**config.mk**
```make
export PLATFORM = ihp-sg13g2
export DESIGN_NAME = bilinear_interp_pipe_flat
export DESIGN_NICKNAME = d
export VERILOG_FILES = /design/src/rtl/bilinear_interp_pipe_if.sv /design/src/rtl/bilinear_interp_pipe.sv /design/src/flat_wrapper.sv
export SDC_FILE = /design/constraint.sdc
export NUM_CORES = 1
export LEC_CHECK = 0
export ABC_AREA = 1
export BUFFER_PORTS_ARGS = -buffer_cell sg13g2_buf_1
export CAP_MARGIN = 0
export CORE_MARGIN = 25
export CORE_UTILIZATION = 40
export DETAILED_ROUTE_END_ITERATION = 12
export PLACE_DENSITY = 0.57
export SLEW_MARGIN = 30
export SYNTH_ARGS = -nofsm -noshare
export SYNTH_HDL_FRONTEND = slang
export SYNTH_SLANG_ARGS = --single-unit
```
**constraint.sdc**
```tcl
create_clock -name clk -period 5.45 [get_ports clk]
set_clock_uncertainty 0.15 [all_clocks]
set_input_delay 1.09 -clock clk [delete_from_list [all_inputs] [get_ports clk]]
set_output_delay 1.09 -clock clk [all_outputs]
set_load 0.03 [all_outputs]
```
**src/rtl/bilinear_interp_pipe_if.sv**
```systemverilog
// Valid/ready beat bundle for the bilinear interpolator: fetch-side inputs and
// writeback-side outputs, all lanes packed at lane k -> [k*W +: W].
interface bilinear_interp_pipe_if #(
    parameter int PIX_W  = 8,
    parameter int FRAC_W = 8,
    parameter int LANES  = 1
);
    logic                      in_valid;
    logic                      in_ready;
    logic                      in_mode;
    logic [LANES*PIX_W-1:0]    I00;
    logic [LANES*PIX_W-1:0]    I10;
    logic [LANES*PIX_W-1:0]    I01;
    logic [LANES*PIX_W-1:0]    I11;
    logic [LANES*FRAC_W-1:0]   alpha;
    logic [LANES*FRAC_W-1:0]   beta;
    logic                      out_valid;
    logic                      out_ready;
    logic [LANES*PIX_W-1:0]    pixel_out;

    modport master (
        output in_valid, in_mode, I00, I10, I01, I11, alpha, beta, out_ready,
        input  in_ready, out_valid, pixel_out
    );

    modport slave (
        input  in_valid, in_mode, I00, I10, I01, I11, alpha, beta, out_ready,
        output in_ready, out_valid, pixel_out
    );
endinterface

```
**src/rtl/bilinear_interp_pipe.sv**
```systemverilog
// Three-stage multi-lane bilinear / nearest-neighbour interpolator with
// valid/ready backpressure and a wrapping count of delivered output beats.
module bilinear_interp_pipe #(
    parameter int PIX_W  = 8,
    parameter int FRAC_W = 8,
    parameter int LANES  = 1,
    parameter int CNT_W  = 16
) (
    input  logic                  clk,
    input  logic                  rst,
    bilinear_interp_pipe_if.slave bus,
    output logic [CNT_W-1:0]      beat_count
);
    localparam int A_W = PIX_W + FRAC_W + 2;
    localparam int V_W = PIX_W + 2*FRAC_W + 3;
    localparam logic signed [V_W-1:0] HALF    = {{(V_W-1){1'b0}}, 1'b1} <<< (2*FRAC_W-1);
    localparam logic signed [V_W-1:0] PIX_MAX = {{(V_W-PIX_W){1'b0}}, {PIX_W{1'b1}}};

    function automatic logic signed [A_W-1:0] lerp_h(input logic [PIX_W-1:0] p0,
                                                     input logic [PIX_W-1:0] p1,
                                                     input logic [FRAC_W-1:0] w);
        logic signed [A_W-1:0] s0, s1, ws;
        s0 = signed'({{(A_W-PIX_W){1'b0}}, p0});
        s1 = signed'({{(A_W-PIX_W){1'b0}}, p1});
        ws = signed'({{(A_W-FRAC_W){1'b0}}, w});
        return (s0 <<< FRAC_W) + ws * (s1 - s0);
    endfunction

    function automatic logic signed [V_W-1:0] lerp_v(input logic signed [A_W-1:0] a,
                                                     input logic signed [A_W-1:0] b,
                                                     input logic [FRAC_W-1:0] w);
        logic signed [V_W-1:0] s0, s1, ws;
        s0 = {{(V_W-A_W){a[A_W-1]}}, a};
        s1 = {{(V_W-A_W){b[A_W-1]}}, b};
        ws = signed'({{(V_W-FRAC_W){1'b0}}, w});
        return (s0 <<< FRAC_W) + ws * (s1 - s0);
    endfunction

    // Nearest pixel is scaled to Q.F so the following stages pass it through unchanged.
    function automatic logic signed [A_W-1:0] nearest(input logic [PIX_W-1:0] p00,
                                                      input logic [PIX_W-1:0] p10,
                                                      input logic [PIX_W-1:0] p01,
                                                      input logic [PIX_W-1:0] p11,
                                                      input logic x,
                                                      input logic y);
        logic [PIX_W-1:0] sel;
        sel = x ? (y ? p11 : p10) : (y ? p01 : p00);
        return signed'({{(A_W-PIX_W){1'b0}}, sel}) <<< FRAC_W;
    endfunction

    function automatic logic signed [V_W-1:0] round_half_up(input logic signed [V_W-1:0] v);
        logic signed [V_W-1:0] s;
        s = v + HALF;
        return s >>> (2*FRAC_W);
    endfunction

    function automatic logic [PIX_W-1:0] saturate(input logic signed [V_W-1:0] r);
        if (r[V_W-1])
            return '0;
        else if (r > PIX_MAX)
            return '1;
        else
            return r[PIX_W-1:0];
    endfunction

    logic                    vld_p0_q, vld_p0_d;
    logic                    vld_p1_q, vld_p1_d;
    logic                    vld_p2_q, vld_p2_d;
    logic                    ready_en_q;
    logic [CNT_W-1:0]        beat_count_q, beat_count_d;
    logic [LANES*PIX_W-1:0]  pixel_p2_q, pixel_p2_d;
    logic signed [A_W-1:0]   a_p0_q [LANES];
    logic signed [A_W-1:0]   a_p0_d [LANES];
    logic signed [A_W-1:0]   b_p0_q [LANES];
    logic signed [A_W-1:0]   b_p0_d [LANES];
    logic [FRAC_W-1:0]       beta_p0_q [LANES];
    logic [FRAC_W-1:0]       beta_p0_d [LANES];
    logic signed [V_W-1:0]   v_p1_q [LANES];
    logic signed [V_W-1:0]   v_p1_d [LANES];

    logic en_p0, en_p1, en_p2, in_ready, in_fire, out_fire;

    // Stage enables ripple back from the output so bubbles collapse.
    always_comb begin
        en_p2        = !vld_p2_q || bus.out_ready;
        en_p1        = !vld_p1_q || en_p2;
        en_p0        = !vld_p0_q || en_p1;
        in_ready     = ready_en_q && en_p0;
        in_fire      = bus.in_valid && in_ready;
        out_fire     = vld_p2_q && bus.out_ready;
        vld_p0_d     = en_p0 ? in_fire  : vld_p0_q;
        vld_p1_d     = en_p1 ? vld_p0_q : vld_p1_q;
        vld_p2_d     = en_p2 ? vld_p1_q : vld_p2_q;
        beat_count_d = beat_count_q + CNT_W'(out_fire);
    end

    // S1: horizontal lerp (or nearest selection) per lane
    always_comb begin
        for (int k = 0; k < LANES; k++) begin
            a_p0_d[k]    = a_p0_q[k];
            b_p0_d[k]    = b_p0_q[k];
            beta_p0_d[k] = beta_p0_q[k];
            if (in_fire) begin
                beta_p0_d[k] = bus.beta[k*FRAC_W +: FRAC_W];
                if (bus.in_mode) begin
                    a_p0_d[k] = nearest(bus.I00[k*PIX_W +: PIX_W], bus.I10[k*PIX_W +: PIX_W],
                                        bus.I01[k*PIX_W +: PIX_W], bus.I11[k*PIX_W +: PIX_W],
                                        bus.alpha[k*FRAC_W + FRAC_W - 1],
                                        bus.beta[k*FRAC_W + FRAC_W - 1]);
                    b_p0_d[k] = a_p0_d[k];
                end else begin
                    a_p0_d[k] = lerp_h(bus.I00[k*PIX_W +: PIX_W], bus.I10[k*PIX_W +: PIX_W],
                                       bus.alpha[k*FRAC_W +: FRAC_W]);
                    b_p0_d[k] = lerp_h(bus.I01[k*PIX_W +: PIX_W], bus.I11[k*PIX_W +: PIX_W],
                                       bus.alpha[k*FRAC_W +: FRAC_W]);
                end
            end
        end
    end

    // S2: vertical lerp; S3: round half-up and saturate into the output register
    always_comb begin
        pixel_p2_d = pixel_p2_q;
        for (int k = 0; k < LANES; k++) begin
            v_p1_d[k] = v_p1_q[k];
            if (en_p1 && vld_p0_q)
                v_p1_d[k] = lerp_v(a_p0_q[k], b_p0_q[k], beta_p0_q[k]);
            if (en_p2 && vld_p1_q)
                pixel_p2_d[k*PIX_W +: PIX_W] = saturate(round_half_up(v_p1_q[k]));
        end
    end

    always_ff @(posedge clk or posedge rst) begin
        if (rst) begin
            vld_p0_q     <= 1'b0;
            vld_p1_q     <= 1'b0;
            vld_p2_q     <= 1'b0;
            ready_en_q   <= 1'b0;
            beat_count_q <= '0;
            pixel_p2_q   <= '0;
        end else begin
            vld_p0_q     <= vld_p0_d;
            vld_p1_q     <= vld_p1_d;
            vld_p2_q     <= vld_p2_d;
            ready_en_q   <= 1'b1;
            beat_count_q <= beat_count_d;
            pixel_p2_q   <= pixel_p2_d;
        end
    end

    // Datapath registers are qualified by the valid bits and need no reset.
    always_ff @(posedge clk) begin
        a_p0_q    <= a_p0_d;
        b_p0_q    <= b_p0_d;
        beta_p0_q <= beta_p0_d;
        v_p1_q    <= v_p1_d;
    end

    assign bus.in_ready  = in_ready;
    assign bus.out_valid = vld_p2_q;
    assign bus.pixel_out = pixel_p2_q;
    assign beat_count    = beat_count_q;
endmodule

```
**src/flat_wrapper.sv**
```systemverilog
// flat-port wrapper written by rule: the top's interface ports become plain ports
module bilinear_interp_pipe_flat 
#(
    parameter int PIX_W  = 8,
    parameter int FRAC_W = 8,
    parameter int LANES  = 1,
    parameter int CNT_W  = 16
)
  (clk, rst, beat_count, bus_in_valid, bus_in_mode, bus_I00, bus_I10, bus_I01, bus_I11, bus_alpha, bus_beta, bus_out_ready, bus_in_ready, bus_out_valid, bus_pixel_out);
  bilinear_interp_pipe_if #(.PIX_W(PIX_W), .FRAC_W(FRAC_W), .LANES(LANES)) bus_i ();
  input  logic clk;
  input  logic rst;
  output logic [CNT_W-1:0] beat_count;
  input wire logic [$bits(bus_i.in_valid)-1:0] bus_in_valid;
  input wire logic [$bits(bus_i.in_mode)-1:0] bus_in_mode;
  input wire logic [$bits(bus_i.I00)-1:0] bus_I00;
  input wire logic [$bits(bus_i.I10)-1:0] bus_I10;
  input wire logic [$bits(bus_i.I01)-1:0] bus_I01;
  input wire logic [$bits(bus_i.I11)-1:0] bus_I11;
  input wire logic [$bits(bus_i.alpha)-1:0] bus_alpha;
  input wire logic [$bits(bus_i.beta)-1:0] bus_beta;
  input wire logic [$bits(bus_i.out_ready)-1:0] bus_out_ready;
  output wire logic [$bits(bus_i.in_ready)-1:0] bus_in_ready;
  output wire logic [$bits(bus_i.out_valid)-1:0] bus_out_valid;
  output wire logic [$bits(bus_i.pixel_out)-1:0] bus_pixel_out;
  assign bus_i.in_valid = bus_in_valid;
  assign bus_i.in_mode = bus_in_mode;
  assign bus_i.I00 = bus_I00;
  assign bus_i.I10 = bus_I10;
  assign bus_i.I01 = bus_I01;
  assign bus_i.I11 = bus_I11;
  assign bus_i.alpha = bus_alpha;
  assign bus_i.beta = bus_beta;
  assign bus_i.out_ready = bus_out_ready;
  assign bus_in_ready = bus_i.in_ready;
  assign bus_out_valid = bus_i.out_valid;
  assign bus_pixel_out = bus_i.pixel_out;
  bilinear_interp_pipe #(.PIX_W(PIX_W), .FRAC_W(FRAC_W), .LANES(LANES), .CNT_W(CNT_W)) u_core (.clk(clk), .rst(rst), .bus(bus_i), .beat_count(beat_count));
endmodule
```
==> results of run 1 <==
## critical path: cells and delay by family
| family | cells | cell delay, ns |
|---|---|---|
| and+or+nand+nor | 27 | 2.06 |
| xor gates and xnor gates | 9 | 1.37 |
| buffers and inverters | 4 | 0.24 |
| AOI/OAI and AO/OA | 2 | 0.14 |
## cell usage after synthesis (all sizes together)
cell type	instances
nand2	686
nor2	371
inv	327
xnor2	246
xor2	220
nand3	193
a21oi	151
o21ai	120
nand2b	114
buf	107
dfrbpq	80
nor2b	64
and2	58
a21o	41
a22oi	26
nor3	15
nand3b	12
or2	12
a221oi	7
nand4	7
tiehi	1
## worst paths after layout
kind                                                 to  slack (ns)  cells after the start
worst max-delay path                  u_core.b_p0_q[15]        0.55                     42
worst min-delay path              u_core.beat_count[15]        0.13                      1
worst max register to register        u_core.v_p1_q[24]        0.76                     36
worst min register to register    u_core.beat_count[15]        0.13                      1
max in group asynchronous         u_core.beat_count[11]        3.73                      4
min in group asynchronous       u_core.bus.pixel_out[2]        0.90                      2
## final cells by class
type / instances / area [um2] / area share [%]
tie: 53 / 385 / 1.26
multi-input combinational: 2343 / 22700 / 74.1
inverter: 327 / 1860 / 6.08
timing repair buffer: 140 / 1020 / 3.32
sequential: 80 / 3920 / 12.8
clock buffer: 17 / 749 / 2.45
## registers in the layout, indices dropped and copies added (netlist names)
name	flops
u_core.a_p0_q	16
u_core.b_p0_q	16
u_core.beat_count	16
u_core.beta_p0_q	8
u_core.bus.out_valid	1
u_core.bus.pixel_out	8
u_core.ready_en_q	1
u_core.v_p1_q	12
u_core.vld_p0_q	1
u_core.vld_p1_q	1
## cell families after synthesis
group	Yosys count	share of synthesized area, %
xor+xnor	466	22.9
other cells	1	0.0245
simple gates	1532	42.3
buf+inv	434	10.1
compound gates	345	11.5
flops	80	13.2
## per-layer routing
metal	vias to the layer above	wire, um	global-route usage [%]
Metal5	-	9	0
Metal4	4	2860	0.271
Metal3	352	26300	12.3
Metal2	7325	34400	20.2
Metal1	9053	-	-
## layout by cell type (no fill, tap or decap), types with 14 or more instances in the layout
cell type	count
o21ai_1	120
nand2_1	588
nor2b_1	62
a21o_1	41
nand3_1	193
xor2_1	220
xnor2_1	246
buf_16	16
tiehi	53
a22oi_1	26
and2_1	58
a21oi_1	145
inv_2	15
inv_1	306
nor2_1	353
nor2_2	18
nand2b_1	103
buf_1	140
nand2_2	98
dfrbpq_1	80
nor3_1	14
## stage by stage
step	hold slack, ns	cells	instance area [um2]
global route	0.149	2960	30600
CTS	0.138	2960	30600
finish	0.132	2960	30600
floorplan	0.124	2910	30000
global placement	0.121	2943	29900
detailed placement	0.130	2943	29900
==> flow_summary.yaml, run 1 <==
synthesis:
  synth_top_area_share_pct: 14.4
  ys_seq_area_share_pct: 13.2
  netlist_top_cells_area: "nand2_1 14%, dfrbpq_1 13%, xnor2_1 12%"
  avgSynthCellArea_um2: 10.4
  netlist_instances: 2858
  netlist_area_um2: 29600
  synth_warnings: 1
  yosys_register_bits: 80
  synth_cell_types: 34
  synth.largest_area_cell: "nand2_1"
worst_setup_path:
  start_kind: "input port"
  worst_ep_required_time_ns: 5.48
  slowest_stage: "xor2_1"
  cpPeakStageDelay_ns: 0.19
  crit_top_cell: "nand2_2"
  arrival_ns: 4.93
  cp_max_fo: 8
  startpoint: "bus_I01[0]"
  critPathKind: "in2reg"
  timing.rr.start: "u_core.a_p0_q[0]"
  worst_setup_path_end_kind: "register"
timing:
  relSlewSlack_pct: 81.2
  rsz0062_at_grt: "no"
  fin_setup_tns_ns: 0
  setup_viol_count_final: 0
  finalCritPeriodShare_pct: 89.9
  worst_pin_slew_ns: 0.472
  fin_crit_ns: 4.90
  fin_ws_ns: 0.550
  drv_fanout: 1
  fmax_mhz: 204
  drv_slew: 0
  hold_viol: 0
finish:
  insertedDiodeCount: 0
  nets: 3015
  final_layout_size_suffix_gt1_share_pct: 5.91
  area_growth_pct: 3.46
  fillCellCount: 4889
  fin_util_pct: 42.1
die:
  num_rows: 71
  fp.dieH_um: 322
  io_pins: 79
  taps: 0
  initial_utilization_pct: 40.7
  dieArea_um2: 104000
  core_um2: 72800
  die_w_um: 322
status:
  violations: "max-fanout violations"
  outcome: "finished with violations"
drt:
  drt_drc_violations_left: 0
  drtIter0Drc: 802
  wirelength_um: 63500
  route.detailed.wl_per_inst_um: 21.5
  viasPerCell: 5.65
  dr.pass1.iters: 5
  dr_total_vias: 16700
  ant_nets: 0
cts:
  cts-resized-gates: 0
  clk_pin_slew_worst_paths_ns: 0.03
  cts_buffer_depth: 2
  cts_tree: "done"
  cts_hold_buf: 0
  cts_setup_buffers: 0
  insertion_delay_ns: 0.31
  cts.sinks: 80
  htreeDepth: 4
  cts_root_buffer: "buf_8"
  numCtsBuffers: 17
global_route:
  gr-usage-all-layers_pct: 7.99
  grt_pass1_vias: 16200
  grt_overflow: 0
  grt_max_degree: 17
  antenna_found_initial: 0
  grt_pass1_wl_um: 99900
placed_design:
  io_buffers: 78
  post-place-ws_ns: 0.136
  routabilityCongestion: 0.512
  dpl.hpwl_um: 55100
job:
  maxCapViolations: 0
min_path:
  min_from: "u_core.beat_count[15]"
  worstHoldPathType: "reg2reg"
Power of run 1 is left out: the tool's default activity adds up to more than one toggle a clock period on the data nets, which glitch-free logic cannot reach.
==> run 2: changes to the inputs <==
Settings changed: CORE_UTILIZATION 40 to 60, PLACE_DENSITY 0.57 to 0.79, SKIP_LAST_GASP set to 1.
==> run 2 against run 1 <==
Against the previous run: the run still ends with max-fanout violations unresolved; core utilization up 21 points; critical path depth down 6; register-to-register slack worse by 0.07 ns; cell count down 0.14%; sequential share of layout area about the same; largest cell class unchanged; highest routed layer unchanged.
==> flow_summary.yaml, run 2 (same netlist as run 1, synthesis figures left out) <==
worst_setup_path:
  arrival_ns: 4.97
  rrSetupSlack_ns: 0.69
  cp_max_fo: 8
  crit_top_cell: "nand2_2"
  worst_setup_path_end_kind: "register"
  cpPeakStageDelay_ns: 0.21
  slowest_stage: "xor2_1"
  worst_ep_required_time_ns: 5.47
  critPathKind: "in2reg"
  start_kind: "input port"
finish:
  most-common-layout-cells: "588 x nand2_1, 354 x nor2_1, 306 x inv_1"
  final_layout_size_suffix_gt1_share_pct: 5.89
  fillCellCount: 2785
  area_growth_pct: 3.35
  ff_latch_area_um2: 3920
  final_common_cell: "nand2_1"
  insertedDiodeCount: 0
  multi_input_comb_area_um2: 22700
  nets: 3011
cts:
  cts_hold_buf: 0
  insertion_delay_ns: 0.29
  cts_buffer_depth: 2
  clk_pin_slew_worst_paths_ns: 0.03
  cts_root_buffer: "buf_8"
  cts.sinks: 80
  htreeDepth: 4
  numCtsBuffers: 17
  cts_tree: "done"
placed_design:
  dpl.hpwl_um: 52500
  routabilityCongestion: 0.499
  io_buffers: 78
drt:
  route.detailed.wl_per_inst_um: 20.8
  viasPerCell: 5.86
  drtIter0Drc: 1158
  dr_total_vias: 17300
  ant_nets: 0
  dr.pass1.iters: 5
  drt_drc_violations_left: 0
  wirelength_um: 61600
job:
  maxCapViolations: 0
timing:
  hold_viol: 0
  finalCritPeriodShare_pct: 90.8
  drv_fanout: 1
  drv_slew: 0
  fin_setup_tns_ns: 0
  rsz0062_at_grt: "no"
  worst_pin_slew_ns: 0.449
  setup_viol_count_final: 0
  fin_crit_ns: 4.95
  relSlewSlack_pct: 82.1
  fmax_mhz: 202
global_route:
  grt_pass1_vias: 16200
  gr-usage-all-layers_pct: 10.8
  antenna_found_initial: 0
  grt_max_degree: 17
  grt_overflow: 0
  grt_pass1_wl_um: 98000
die:
  fp.dieH_um: 272
  taps: 0
  initial_utilization_pct: 61.0
  die_w_um: 272
  dieArea_um2: 74000
  core_um2: 48500
  io_pins: 79
  num_rows: 58
status:
  outcome: "finished with violations"
  violations: "max-fanout violations"
min_path:
  worstHoldPathType: "reg2reg"
==> run 2: cell count changes in the layout (fill, tap and decap cells not counted) <==
cell    change
nor2_2      -1
buf_1       -4
nor2_1      +1
==> run 2: what timing repair did <==
item	CTS	global route
resized for setup	0	1
setup endpoints to repair	0	3
setup buffers	0	1
==> run 2: layer usage <==
layer	wire (um)	vias to the layer above	track usage (%)
Metal1	-	9037	-
Metal2	33100	7527	29.3
Metal3	23400	745	15.0
Metal4	4990	12	0.498
Metal5	89	-	0
==> run 2: metrics by stage <==
step	worst slack (ns)	std cells	hold slack (ns)	cell area, um2	util (%)
after floorplan	0.794	2910	0.124	30000	-
after global placement	0.425	2938	0.119	29800	61.5
after detailed placement	0.160	2938	0.124	29800	61.5
after CTS	0.470	2955	0.131	30600	63.0
after global routing	0.0543	2956	0.143	30600	63.1
final	0.500	2956	0.130	30600	63.1
==> run 2: area by class of cell <==
type	count	share of cell area, %
clock buffers	17	2.45
inverters	327	6.09
multi-input cells	2343	74.2
flip-flops and latches	80	12.8
tie cells	53	1.26
repair buffers	136	3.23
==> run 2: final timing paths <==
kind                                       start                       to  cells past startpoint
hold reg to reg            u_core.beat_count[15]    u_core.beat_count[15]                      1
setup reg to reg                u_core.a_p0_q[0]        u_core.v_p1_q[24]                     37
min in group asynchronous                    rst     u_core.beat_count[6]                      2
hold / removal             u_core.beat_count[15]    u_core.beat_count[15]                      1
setup / recovery                      bus_I00[1]        u_core.a_p0_q[15]                     36
max in group asynchronous                    rst  u_core.bus.pixel_out[6]                      4
==> run 2: critical path: cells and delay by family <==
| kind | cells | cell delay, ns |
|---|---|---|
| buf+inv | 3 | 0.39 |
| compound gates | 5 | 0.52 |
| xor+xnor | 9 | 1.44 |
| simple gates | 19 | 1.51 |
Power of run 2 is left out for the same reason.
==> run 3: changes to the inputs <==
Settings changed: MAX_ROUTING_LAYER set to Metal4.
==> run 3 against run 2 <==
Against the previous run: the flow still finishes with violations (max-fanout violations); hold slack is essentially flat; global-route usage grew 4.1 points; routed wire length is essentially flat; sequential share of layout area is the same; final area is the same; register-to-register slack is essentially flat.
==> flow_summary.yaml, run 3 (same netlist as run 1, synthesis figures left out) <==
worst_setup_path:
  cp_max_fo: 8
  rr_worst_depth: 37
  critPathKind: "in2reg"
  rrSetupSlack_ns: 0.69
  timing.rr.start: "u_core.a_p0_q[0]"
  path_buf_inv: 3
  arrival_ns: 5.00
  worst_ep_required_time_ns: 5.47
  start_kind: "input port"
  cp_num_cells: 36
  setup.worst_path.end: "u_core.a_p0_q[15]"
  crit_family: "simple AND/OR/NAND/NOR gates"
  r2r_end: "u_core.v_p1_q[24]"
  cpPeakStageDelay_ns: 0.21
  worst_setup_path_end_kind: "register"
  startpoint: "bus_I00[1]"
  slowest_stage: "xor2_1"
  crit_top_cell: "nand2_2"
finish:
  nets: 3011
  fillCellCount: 2785
  most-common-layout-cells: "588 x nand2_1, 354 x nor2_1, 306 x inv_1"
  insertedDiodeCount: 0
  final_area_um2: 30600
  final_common_cell: "nand2_1"
  area_growth_pct: 3.35
  ff_latch_area_um2: 3920
  multi_input_comb_area_um2: 22700
  final_layout_size_suffix_gt1_share_pct: 5.89
cts:
  htreeDepth: 4
  numCtsBuffers: 17
  insertion_delay_ns: 0.29
  cts_tree: "done"
  cts_buffer_depth: 2
  cts_hold_buf: 0
  clk_pin_slew_worst_paths_ns: 0.03
  cts_root_buffer: "buf_8"
  cts.sinks: 80
drt:
  drtIter0Drc: 1243
  dr_total_vias: 17300
  drt_drc_violations_left: 0
  wirelength_um: 61600
  ant_nets: 0
  route.detailed.wl_per_inst_um: 20.8
  dr.pass1.iters: 5
  viasPerCell: 5.86
job:
  maxCapViolations: 0
placed_design:
  dpl.hpwl_um: 52500
  routabilityCongestion: 0.615
  io_buffers: 78
  place_area_um2: 29800
timing:
  drv_slew: 0
  setup_viol_count_final: 0
  rsz0062_at_grt: "no"
  relSlewSlack_pct: 82.1
  worst_pin_slew_ns: 0.448
  fin_crit_ns: 4.98
  fmax_mhz: 201
  fin_setup_tns_ns: 0
  hold_viol: 0
  drv_fanout: 1
  finalCritPeriodShare_pct: 91.4
  holdWs_ns: 0.130
global_route:
  gr-usage-all-layers_pct: 15.0
  grt_pass1_wl_um: 98200
  grt_overflow: 0
  grt_pass1_vias: 16200
  grt_max_degree: 17
  antenna_found_initial: 0
status:
  outcome: "finished with violations"
  violations: "max-fanout violations"
die:
  core_um2: 48500
  initial_utilization_pct: 61.0
  dieArea_um2: 74000
  fp.dieH_um: 272
  io_pins: 79
  die_w_um: 272
  num_rows: 58
  taps: 0
min_path:
  worstHoldPathType: "reg2reg"
## run 3: cell type report
type	instances	share of cell area, %
multi-input combinational	2343	74.2
timing repair buffer	136	3.23
sequential	80	12.8
inverter	327	6.09
tie	53	1.26
clock buffer	17	2.45
## run 3: worst min path at each step
stage	start	end	slack, ns	cells after the start
after floorplan	u_core.vld_p1_q	u_core.bus.out_valid	0.12	2
after global placement	u_core.beat_count[15]	u_core.beat_count[15]	0.12	1
after detailed placement	u_core.beat_count[15]	u_core.beat_count[15]	0.12	1
after CTS	u_core.vld_p1_q	u_core.bus.out_valid	0.13	2
after global routing	u_core.beat_count[15]	u_core.beat_count[15]	0.14	1
final	u_core.beat_count[15]	u_core.beat_count[15]	0.13	1
## run 3: layer usage
metal   routed length (um)  track usage (%)  part of all wire [%]
Metal5                   0                -                     0
Metal4                4920            0.463                   8.0
Metal3               23500             15.0                    38
Metal2               33200             29.4                    54
## run 3: stage by stage
step / util, % / setup WS (ns) / instances
finish: 63.1 / 0.471 / 2956
global route: 63.1 / 0.0430 / 2956
CTS: 63.0 / 0.470 / 2955
detailed placement: 61.5 / 0.160 / 2938
global placement: 61.5 / 0.425 / 2938
floorplan: - / 0.794 / 2910
## run 3: what timing repair did
action	CTS	global route
hold endpoints to repair	0	0
setup endpoints to repair	0	3
setup buffers	0	1
resized for setup	0	1
Power of run 3 is left out for the same reason.
